[src/rtl/keypad_emulator.sv]
// Stands in for a 4x4 matrix keypad: queued key codes are replayed as timed presses
// (optional bounce, hold, release gap) that answer the scanner's row drive on the columns.
module keypad_emulator #(
  parameter int unsigned HOLD_CYCLES   = 1000,
  parameter int unsigned GAP_CYCLES    = 1000,
  parameter int unsigned BOUNCE_CYCLES = 0,
  parameter int unsigned FIFO_DEPTH    = 4
) (
  input  logic       i_clk,
  input  logic       i_reset,
  input  logic       i_key_valid,
  input  logic [3:0] i_key_code,
  output logic       o_key_ready,
  input  logic [3:0] i_rows,
  output logic [3:0] o_cols,
  output logic       o_key_active,
  output logic       o_busy,
  output logic       o_done_pulse
);

  localparam int unsigned HoldGap = (HOLD_CYCLES > GAP_CYCLES) ? HOLD_CYCLES : GAP_CYCLES;
  localparam int unsigned CntMax  = (BOUNCE_CYCLES > HoldGap) ? BOUNCE_CYCLES : HoldGap;
  localparam int unsigned CntW    = (CntMax > 1) ? $clog2(CntMax) : 1;
  localparam int unsigned PtrW    = $clog2(FIFO_DEPTH);

  localparam logic [CntW-1:0] CntOne     = CntW'(1);
  localparam logic [CntW-1:0] HoldLast   = CntW'(HOLD_CYCLES - 1);
  localparam logic [CntW-1:0] GapLast    = CntW'(GAP_CYCLES - 1);
  localparam logic [CntW-1:0] BounceLast = CntW'(BOUNCE_CYCLES - 1);
  localparam logic [PtrW:0]   PtrOne     = (PtrW + 1)'(1);

  typedef enum logic [1:0] {StIdle, StBounce, StHold, StGap} state_t;

  state_t          r_state;
  state_t          w_state_next;
  logic [CntW-1:0] r_cnt;
  logic [CntW-1:0] w_cnt_next;
  logic [3:0]      r_cur_key;
  logic [3:0]      r_cols;
  logic [3:0]      w_cols_next;
  logic            w_pressed;
  logic            w_pop;
  logic            w_done;

  logic [3:0]  r_fifo [FIFO_DEPTH];
  logic [PtrW:0] r_wr_ptr;
  logic [PtrW:0] r_rd_ptr;
  logic          w_full;
  logic          w_empty;
  logic          w_push;

  // Extra pointer bit distinguishes full from empty when the indices match.
  assign w_empty = (r_wr_ptr == r_rd_ptr);
  assign w_full  = (r_wr_ptr[PtrW] != r_rd_ptr[PtrW]) &&
                   (r_wr_ptr[PtrW-1:0] == r_rd_ptr[PtrW-1:0]);
  assign w_push  = i_key_valid && !w_full;

  always_ff @(posedge i_clk) begin
    if (w_push) begin
      r_fifo[r_wr_ptr[PtrW-1:0]] <= i_key_code;
    end
  end

  always_ff @(posedge i_clk) begin
    if (i_reset) begin
      r_state   <= StIdle;
      r_cnt     <= '0;
      r_cur_key <= 4'h0;
      r_cols    <= 4'hF;
      r_wr_ptr  <= '0;
      r_rd_ptr  <= '0;
    end else begin
      r_state <= w_state_next;
      r_cnt   <= w_cnt_next;
      r_cols  <= w_cols_next;
      if (w_push) begin
        r_wr_ptr <= r_wr_ptr + PtrOne;
      end
      if (w_pop) begin
        r_rd_ptr  <= r_rd_ptr + PtrOne;
        r_cur_key <= r_fifo[r_rd_ptr[PtrW-1:0]];
      end
    end
  end

  always_comb begin
    w_state_next = r_state;
    w_cnt_next   = r_cnt + CntOne;
    w_pressed    = 1'b0;
    w_pop        = 1'b0;
    w_done       = 1'b0;
    unique case (r_state)
      StIdle: begin
        w_cnt_next = '0;
        if (!w_empty) begin
          w_pop        = 1'b1;
          w_state_next = (BOUNCE_CYCLES > 0) ? StBounce : StHold;
        end
      end
      StBounce: begin
        w_pressed = ~r_cnt[0];
        if (r_cnt == BounceLast) begin
          w_state_next = StHold;
          w_cnt_next   = '0;
        end
      end
      StHold: begin
        w_pressed = 1'b1;
        if (r_cnt == HoldLast) begin
          w_state_next = StGap;
          w_cnt_next   = '0;
        end
      end
      StGap: begin
        if (r_cnt == GapLast) begin
          w_done       = 1'b1;
          w_state_next = StIdle;
          w_cnt_next   = '0;
        end
      end
      default: begin
        w_state_next = StIdle;
        w_cnt_next   = '0;
      end
    endcase
  end

  // The key answers whenever its own row is among those driven low.
  always_comb begin
    w_cols_next = 4'hF;
    if (w_pressed && !i_rows[r_cur_key[3:2]]) begin
      w_cols_next[r_cur_key[1:0]] = 1'b0;
    end
  end

  assign o_key_ready  = !w_full;
  assign o_cols       = r_cols;
  assign o_key_active = (r_state == StBounce) || (r_state == StHold);
  assign o_busy       = (r_state != StIdle) || !w_empty;
  assign o_done_pulse = w_done;

endmodule

[config.mk]
export PLATFORM = asap7
export DESIGN_NAME = keypad_emulator
export DESIGN_NICKNAME = d
export VERILOG_FILES = /design/src/rtl/keypad_emulator.sv
export SDC_FILE = /design/constraint.sdc
export NUM_CORES = 1
export LEC_CHECK = 0
export BUFFER_PORTS_ARGS = -buffer_cell BUFx2_ASAP7_75t_R
export CAP_MARGIN = 5
export CORE_MARGIN = 1
export CORE_UTILIZATION = 59
export CORNER = WC
export DETAILED_ROUTE_END_ITERATION = 6
export MAX_ROUTING_LAYER = M5
export PLACE_DENSITY = 0.8
export SYNTH_ARGS = -nofsm -noshare
export SYNTH_HDL_FRONTEND = slang
export SYNTH_SLANG_ARGS = --single-unit
[constraint.sdc]
# times in ps, capacitances in fF
create_clock -name i_clk -period 434 [get_ports i_clk]
set_input_delay 86.8 -clock i_clk [delete_from_list [all_inputs] [get_ports i_clk]]
set_output_delay 86.8 -clock i_clk [all_outputs]
set_load 5 [all_outputs]
==> results.sh, run 1 <==
export IMPL_status="finished, violations left"
export IMPL_violations="negative setup slack"
export IMPL_clk_path_buf_depth=2
export IMPL_critPathMaxFanout=2
export IMPL_cts_buffers=5
export IMPL_power_density_nw_per_um2=8910
export IMPL_clock_sinks=42
export IMPL_grt_pass1_wl_um=898
export IMPL_synthArstFlopShare_pct=0
export IMPL_fmax_mhz=1990
export IMPL_hold_viol=0
export IMPL_swShare_pct=32.1
export IMPL_area_growth_pct=15.6
export IMPL_fin_ws_ps=-68.3
export IMPL_syn_area_um2=31.3
export IMPL_endpoint_kind="output port"
export IMPL_rsz0062_at_grt="true"
export IMPL_grtUsageTotal_pct=10.5
export IMPL_yosys_register_bits=42
export IMPL_crit_start="r_cnt[0]"
export IMPL_critPathArrivalTime_ps=416
export IMPL_maxCapViolCount=0
export IMPL_num_nets_final=289
export IMPL_ys_warnings_count=1
export IMPL_drive_above_1_share_pct=41.6
export IMPL_final_common_cell="BUFx2"
export IMPL_fin_area_um2=36.2
export IMPL_finalSetupViolations=1
export IMPL_final_max_slew_viol_count=0
export IMPL_yosysSeqAreaShare_pct=39.1
export IMPL_post_route_period_util_pct=116
export IMPL_pin_count=19
export IMPL_pwr_share_clk_pct=16.9
export IMPL_p_seq_share_pct=44.2
export IMPL_relSlewSlack_pct=63.1
export IMPL_ir_drop_v=0.00250
export IMPL_num_rows=26
export IMPL_antenna_cells=0
export IMPL_power_mw=0.323
export IMPL_finalClockSkew_ps=7.63
export IMPL_synth_area_leaders="DFFHQNx1 (39%), NAND2x1 (6.7%), OR3x1 (4.7%)"
export IMPL_coreArea_um2=50.8
export IMPL_initial_core_util_pct=61.7
export IMPL_finalNonFillerCells=331
export IMPL_m4_wirelength_um=49
export IMPL_post_drt_wl_per_cell_um=1.66
export IMPL_path_class="flop to output port"
export IMPL_syn_area_per_cell_um2=0.133
export IMPL_final_cell_mix="BUFx2 (51), DFFHQNx1 (42), INVx1 (32)"
export IMPL_grt_max_degree=19
export IMPL_whs_ps=27.3
export IMPL_ys_types=32
export IMPL_gp_congestion=0.532
export IMPL_viasPerCell=6.70
export IMPL_drt_initial_drc_count=29
export IMPL_fillCellCount=261
export IMPL_p_switching_mw=0.104
export IMPL_first_pass_iters=2
export IMPL_m2_length_um=215
export IMPL_min_from="i_reset"
export IMPL_routed_wl_um=550
export IMPL_die_area_um2=86.3
export IMPL_clkLatencyLatePin_ps=82
export IMPL_dieWidth_um=9.29
export IMPL_dp_cells=306
export IMPL_power_frac_comb_pct=38.8
export IMPL_worst_pin_slew_ps=118
export IMPL_htree_levels=2
export IMPL_min_path_type="input pin to flop"
export IMPL_leakage_nw=434
export IMPL_syn_inst=236
export IMPL_post_route_drc_count=0
export IMPL_routed_via_count=2217
export IMPL_required_ps=347
export IMPL_synth_fp_nets=247
export IMPL_io_buffer_count=18
export IMPL_cts_root_buf="BUFx2"
export IMPL_yosys_area_top_type="DFFHQNx1"
export IMPL_placed_cell_area_um2=34.0
export IMPL_grt_overflow_total=0
export IMPL_worstSetupStartpointType="flop"
export IMPL_p_int_mw=0.219
export IMPL_m3_length_um=273
export IMPL_fin_util_pct=71.4
export IMPL_grt_pass1_vias=1961
export IMPL_hpwl_um=390
export IMPL_min_period_ps=502
export IMPL_die_h_um=9.29
export IMPL_synth_top_cell_area_share_pct=39.1
export IMPL_cts_tree="done"
export IMPL_clk_pin_slew_ps=59
export IMPL_ant_nets=0
export IMPL_synth_ff_type="DFFHQNx1"
export IMPL_r2r_start="r_cnt[1]"
worst max-delay path: stages (launching register included):
cell and delay (ps):
DFFHQNx1 94, OR3x1 53, OR4x1 58, OR5x1 77, NOR2x2 20, BUFx6f 31
area by class of cell:
class	instances	area [um2]	area share, %
multi-input combinational	148	16.6	45.7
sequential	42	12.2	33.8
timing repair buffer	49	3.67	10.1
tap	52	1.52	4.18
inverter	32	1.40	3.86
clock buffer	7	0.773	2.13
clock inverter	1	0.0729	0.201
worst paths after layout:
path / end / slack (ps) / depth (start not counted)
max: o_done_pulse / -68 / 5
max reg2reg: r_cnt[7] / 10 / 7
min: r_wr_ptr[1] / 27 / 2
min reg2reg: r_fifo[2][3] / 97 / 2
what timing repair did:
action	CTS	global route
gates resized for setup	5	3
setup buffers	14	3
hold buffers	0	0
endpoints found under the setup margin	4	3
pin swaps	6	5
synthesized netlist by cell type (all sizes together) (2+ instances only):
library cell / number
OA31: 2
NAND2: 24
NOR2: 2
AND2: 10
AOI211: 2
DFFHQN: 42
AO21: 11
OA211: 9
OR2: 5
OR3: 17
BUF: 14
AND4: 9
OR5: 4
AO211: 2
XOR2: 6
AND3: 14
AO31: 3
OA21: 8
OAI21: 5
OR4: 5
XNOR2: 5
INV: 32
flip-flops by register name, summed over array words and instances (netlist names):
register / cells
r_fifo: 16
o_cols: 4
r_wr_ptr: 3
r_state: 2
r_cnt: 10
r_rd_ptr: 3
r_cur_key: 4
logic make-up (layout without fill, tap and decap cells):
family | after synthesis | count (layout) | synth area share [%]
AND/OR/NAND/NOR | 91 | 91 | 27.8
XOR/XNOR | 11 | 11 | 5.63
flip-flops | 42 | 42 | 39.1
AO/OA/AOI/OAI | 46 | 46 | 19.0
buffers and inverters | 46 | 89 | 8.56
power by group through the flow:
| stage | Combinational (mW) | Sequential, mW | Clock [mW] |
|---|---|---|---|
| detailed placement | 0.114 | 0.148 | 0 |
| global route | 0.131 | 0.144 | 0.0576 |
| floorplan | 0.106 | 0.144 | 0 |
| finish | 0.125 | 0.143 | 0.0547 |
| CTS | 0.122 | 0.143 | 0.0546 |
| global placement | 0.113 | 0.148 | 0 |
metrics by stage:
stage,worst slack (ps),TNS (ps)
after floorplan,-0.111,-0.111
after global placement,16.7,0
after detailed placement,13.7,0
after CTS,-72.4,-72.4
after global routing,-80.1,-90.5
final,-68.3,-68.3
metal layers:
metal	GRT usage (%)	share of wire, %	vias up
M3	16.0	50	142
M5	2.20	2.2	0
M2	18.8	39	1173
M6	-	0	0
M1	-	-	887
M7	-	0	-
M4	2.16	8.9	15
Note: power is estimated with default switching activity, not from simulation.
==> inputs of run 2 (changes only) <==
==> constraint.sdc (replaced) <==
# times in ps, capacitances in fF
create_clock -name i_clk -period 530 [get_ports i_clk]
set_input_delay 106 -clock i_clk [delete_from_list [all_inputs] [get_ports i_clk]]
set_output_delay 106 -clock i_clk [all_outputs]
set_load 5 [all_outputs]
==> results.sh, run 2 (synthesis gave the netlist of run 1 again) <==
export IMPL_status="finished, final reports clean"
export IMPL_initial_core_util_pct=61.7
export IMPL_final_common_cell="DFFHQNx1"
export IMPL_leakage_nw=406
export IMPL_endpoint_kind="output port"
export IMPL_grt_pass1_vias=1941
export IMPL_finalClockSkew_ps=9.02
export IMPL_coreArea_um2=50.8
export IMPL_grt_overflow_total=0
export IMPL_die_area_um2=86.3
export IMPL_routed_wl_um=493
export IMPL_clkLatencyLatePin_ps=81
export IMPL_final_max_slew_viol_count=0
export IMPL_clock_sinks=42
export IMPL_largest_reg_flops=16
export IMPL_hold_depth=2
export IMPL_first_pass_iters=4
export IMPL_grtUsageTotal_pct=9.38
export IMPL_worstSetupStartpointType="flop"
export IMPL_ant_nets=0
export IMPL_rr_worst_depth=6
export IMPL_post_drt_wl_per_cell_um=1.57
export IMPL_cp_cell_sequence="OR3x1 -> OR4x1 -> OR5x1 -> NOR2x1 -> BUFx3"
export IMPL_place_ws_ps=62.7
export IMPL_slowest_stage="DFFHQNx1"
export IMPL_post_route_period_util_pct=97.6
export IMPL_slowest_delay_ps=94
export IMPL_grt_max_degree=14
export IMPL_grt_pass1_wl_um=823
export IMPL_power_mw=0.252
export IMPL_antenna_cells=0
export IMPL_ir_drop_v=0.00162
export IMPL_clk_path_buf_depth=2
export IMPL_placed_cell_area_um2=33.3
export IMPL_area_growth_pct=11.2
export IMPL_power_density_nw_per_um2=7220
export IMPL_crit_family="simple AND/OR/NAND/NOR gates"
export IMPL_min_period_ps=517
export IMPL_maxCapViolCount=0
export IMPL_swShare_pct=32.1
export IMPL_drive_above_1_share_pct=37.6
export IMPL_worst_pin_slew_ps=125
export IMPL_fin_util_pct=68.6
export IMPL_cts_root_buf="BUFx2"
export IMPL_post_route_drc_count=0
export IMPL_final_cell_mix="DFFHQNx1 (40), BUFx2 (38), INVx1 (32)"
export IMPL_htree_levels=2
export IMPL_power_frac_comb_pct=36.1
export IMPL_critPathArrivalTime_ps=411
export IMPL_clk_pin_slew_ps=56
export IMPL_viasPerCell=6.68
export IMPL_drt_initial_drc_count=49
export IMPL_hold_viol=0
export IMPL_p_int_mw=0.171
export IMPL_fmax_mhz=1930
export IMPL_critPathBufInv=1
export IMPL_io_buffer_count=18
export IMPL_relSlewSlack_pct=60.9
export IMPL_hpwl_um=359
export IMPL_critPathMaxFanout=2
export IMPL_finalSetupViolations=0
export IMPL_p_seq_share_pct=47.7
export IMPL_routed_via_count=2105
export IMPL_path_class="flop to output port"
export IMPL_required_ps=424
export IMPL_dp_cells=298
export IMPL_fin_area_um2=34.8
export IMPL_finalNonFillerCells=315
export IMPL_rsz0062_at_grt="true"
export IMPL_min_path_type="input pin to flop"
export IMPL_gp_congestion=0.556
export IMPL_pwr_share_clk_pct=16.2
export IMPL_fin_ws_ps=12.7
export IMPL_cts_tree="done"
export IMPL_p_switching_mw=0.0807
export IMPL_crit_cells=5
export IMPL_pin_count=19
export IMPL_num_rows=26
export IMPL_num_nets_final=273
export IMPL_die_h_um=9.29
export IMPL_postCtsHoldBufs=0
export IMPL_cts_buffers=5
export IMPL_dieWidth_um=9.29
-- run 2: metrics by stage --
stage / setup TNS (ps) / hold slack, ps
after floorplan: 0 / 94.2
after global placement: 0 / 96.1
after detailed placement: 0 / 97.0
after CTS: 0 / 50.7
after global routing: -7.82 / 45.8
final: 0 / 52.5
-- run 2: per-layer routing --
layer	global-route usage (%)	share of wire, %	wire [um]
M7	-	0	0
M6	-	0	0
M5	2.15	3.0	15
M4	1.73	6.9	34
M3	14.7	49	242
M2	16.4	41	201
-- run 2: worst paths after layout --
path	startpoint	end	slack [ps]
max	r_cnt[2]	o_done_pulse	13
min reg2reg	r_fifo[2][3]	r_fifo[2][3]	96
min	i_reset	r_wr_ptr[1]	53
max reg2reg	r_cnt[2]	r_cnt[5]	96
-- run 2: final cells by class --
class | instances | area (um2)
multi-input cells | 148 | 16.5
clock buffers | 8 | 0.758
flip-flops and latches | 42 | 12.3
fillers | 269 | 16.0
inverters | 32 | 1.40
well taps | 52 | 1.52
repair buffers | 33 | 2.42
-- run 2: what timing repair did --
action                     in CTS  in global routing
pin swaps                       1                  2
setup endpoints to repair       1                  2
setup buffers                   5                  4
gates resized for setup         1                  3
-- run 2: power by group through the flow --
stage / logic [mW] / registers [mW] / clock network, mW
2_1_floorplan: 0.0870 / 0.118 / 0
3_3_place_gp: 0.0891 / 0.123 / 0
3_5_place_dp: 0.0898 / 0.123 / 0
4_1_cts: 0.0908 / 0.120 / 0.0412
5_1_grt: 0.0956 / 0.121 / 0.0434
6_report: 0.0909 / 0.120 / 0.0408
==> inputs of run 3 (changes only) <==
--- a/config.mk
+++ b/config.mk
@@ -10,9 +10,11 @@
 export CORE_MARGIN = 1
 export CORE_UTILIZATION = 59
 export CORNER = WC
+export CTS_CLUSTER_SIZE = 12
 export DETAILED_ROUTE_END_ITERATION = 6
 export MAX_ROUTING_LAYER = M5
 export PLACE_DENSITY = 0.8
+export SKIP_LAST_GASP = 1
 export SYNTH_ARGS = -nofsm -noshare
 export SYNTH_HDL_FRONTEND = slang
 export SYNTH_SLANG_ARGS = --single-unit
==> constraint.sdc (replaced) <==
# times in ps, capacitances in fF
create_clock -name i_clk -period 530 [get_ports i_clk]
set_input_delay 106 -clock i_clk [delete_from_list [all_inputs] [get_ports i_clk]]
set_output_delay 106 -clock i_clk [all_outputs]
set_load 1 [all_outputs]
==> results.sh, run 3 (synthesis gave the netlist of run 1 again) <==
export IMPL_maxCapViolCount=0
export IMPL_fin_ws_ps=4.61
export IMPL_final_cell_mix="DFFHQNx1 (42), BUFx2 (36), INVx1 (32)"
export IMPL_grtUsageTotal_pct=9.62
export IMPL_grt_max_degree=19
export IMPL_num_rows=26
export IMPL_min_from="i_reset"
export IMPL_tns_ps=0
export IMPL_grt_pass1_wl_um=828
export IMPL_power_frac_comb_pct=35.4
export IMPL_p_int_mw=0.171
export IMPL_dieWidth_um=9.29
export IMPL_slowest_delay_ps=92
export IMPL_final_max_slew_viol_count=0
export IMPL_largest_reg_flops=16
export IMPL_clk_path_buf_depth=2
export IMPL_finalClockSkew_ps=8.76
export IMPL_final_common_cell="DFFHQNx1"
export IMPL_hpwl_um=358
export IMPL_crit_start="r_cnt[0]"
export IMPL_ir_drop_v=0.00157
export IMPL_power_density_nw_per_um2=7150
export IMPL_post_drt_wl_per_cell_um=1.58
export IMPL_post_route_period_util_pct=99.1
export IMPL_drt_initial_drc_count=9
export IMPL_endpoint_kind="output port"
export IMPL_pin_count=19
export IMPL_min_path_type="input pin to flop"
export IMPL_gp_congestion=0.573
export IMPL_swShare_pct=31.1
export IMPL_clkLatencyLatePin_ps=82
export IMPL_finalSetupViolations=0
export IMPL_fillCellCount=262
export IMPL_initial_core_util_pct=61.7
export IMPL_hold_viol=0
export IMPL_routed_via_count=2065
export IMPL_area_growth_pct=10.6
export IMPL_routed_wl_um=494
export IMPL_required_ps=424
export IMPL_first_pass_iters=2
export IMPL_die_h_um=9.29
export IMPL_cts_root_buf="BUFx2"
export IMPL_slowest_stage="DFFHQNx1"
export IMPL_path_class="flop to output port"
export IMPL_post_route_drc_count=0
export IMPL_worstSetupStartpointType="flop"
export IMPL_leakage_nw=401
export IMPL_htree_levels=2
export IMPL_grt_overflow_total=0
export IMPL_grt_pass1_vias=1911
export IMPL_viasPerCell=6.60
export IMPL_worst_pin_slew_ps=127
export IMPL_io_buffer_count=18
export IMPL_status="finished, final reports clean"
export IMPL_clock_sinks=42
export IMPL_pwr_share_clk_pct=16.6
export IMPL_cts_tree="done"
export IMPL_place_ws_ps=60.5
export IMPL_p_switching_mw=0.0771
export IMPL_ant_nets=0
export IMPL_die_area_um2=86.3
export IMPL_relSlewSlack_pct=60.4
export IMPL_drive_above_1_share_pct=36.4
export IMPL_fmax_mhz=1900
export IMPL_cp_cell_sequence="OR3x1 -> OR4x1 -> OR5x1 -> NOR2x1 -> BUFx3"
export IMPL_rsz0062_at_grt="true"
export IMPL_min_period_ps=525
export IMPL_coreArea_um2=50.8
export IMPL_num_nets_final=271
export IMPL_critPathMaxFanout=3
export IMPL_r2r_start="r_cnt[0]"
export IMPL_clk_pin_slew_ps=58
export IMPL_postCtsHoldBufs=0
export IMPL_cts_buffers=5
export IMPL_critPathArrivalTime_ps=419
export IMPL_p_seq_share_pct=48.0
export IMPL_antenna_cells=0
run 3: changes by cell type in the layout (fill, tap and decap cells not counted), sizes merged:
cell / previous run / this run
BUF: 41 / 39
run 3: layer usage:
metal	part of all wire [%]	wire length, um	global-route usage (%)
M2	40	198	16.2
M3	48	238	14.7
M4	8.5	42	2.48
M5	3.0	15	2.59
M6	0	0	-
M7	0	0	-
run 3: final timing paths:
path / end / slack (ps) / cells past startpoint
worst max-delay path: o_done_pulse / 5 / 5
worst min-delay path: r_wr_ptr[1] / 48 / 2
worst max register to register: r_cnt[5] / 74 / 7
worst min register to register: r_fifo[2][2] / 97 / 2
run 3: worst max-delay path, delay by kind of cell, from the launching register on:
kind                   cells  cell delay (ps)
DFF                        1               92
and+or+nand+nor            4              215
buffers and inverters      1               30
run 3: layout make-up:
cell class                 instances  area, um2  share of cell area (%)
tap                               52       1.52                    4.37
sequential                        42       12.2                    35.3
inverter                          32       1.40                    4.04
clock buffer                       8      0.758                    2.19
timing repair buffer              31       2.27                    6.56
multi-input combinational        148       16.5                    47.5
run 3: per-stage QoR:
stage	hold slack, ps	std cells	utilization [%]	power [mW]	cell area [um2]
global placement	96.2	297	65.5	0.208	33.3
finish	48.4	313	68.3	0.248	34.7
CTS	47.0	311	67.8	0.248	34.5
global route	45.4	313	68.3	0.257	34.7
detailed placement	96.5	297	65.5	0.209	33.3
floorplan	94.2	236	-	0.201	31.3
run 3: power groups by stage:
stage	sequential [mW]	combinational, mW	clock (mW)
global placement	0.122	0.0856	0
finish	0.119	0.0879	0.0411
global route	0.120	0.0927	0.0436
floorplan	0.118	0.0829	0
CTS	0.119	0.0875	0.0414
detailed placement	0.123	0.0863	0
run 3: repair_timing:
item,CTS,global route
hold endpoints to repair,0,0
resized for setup,0,2
pin swaps,2,4
endpoints found under the setup margin,1,1
setup buffers,6,2
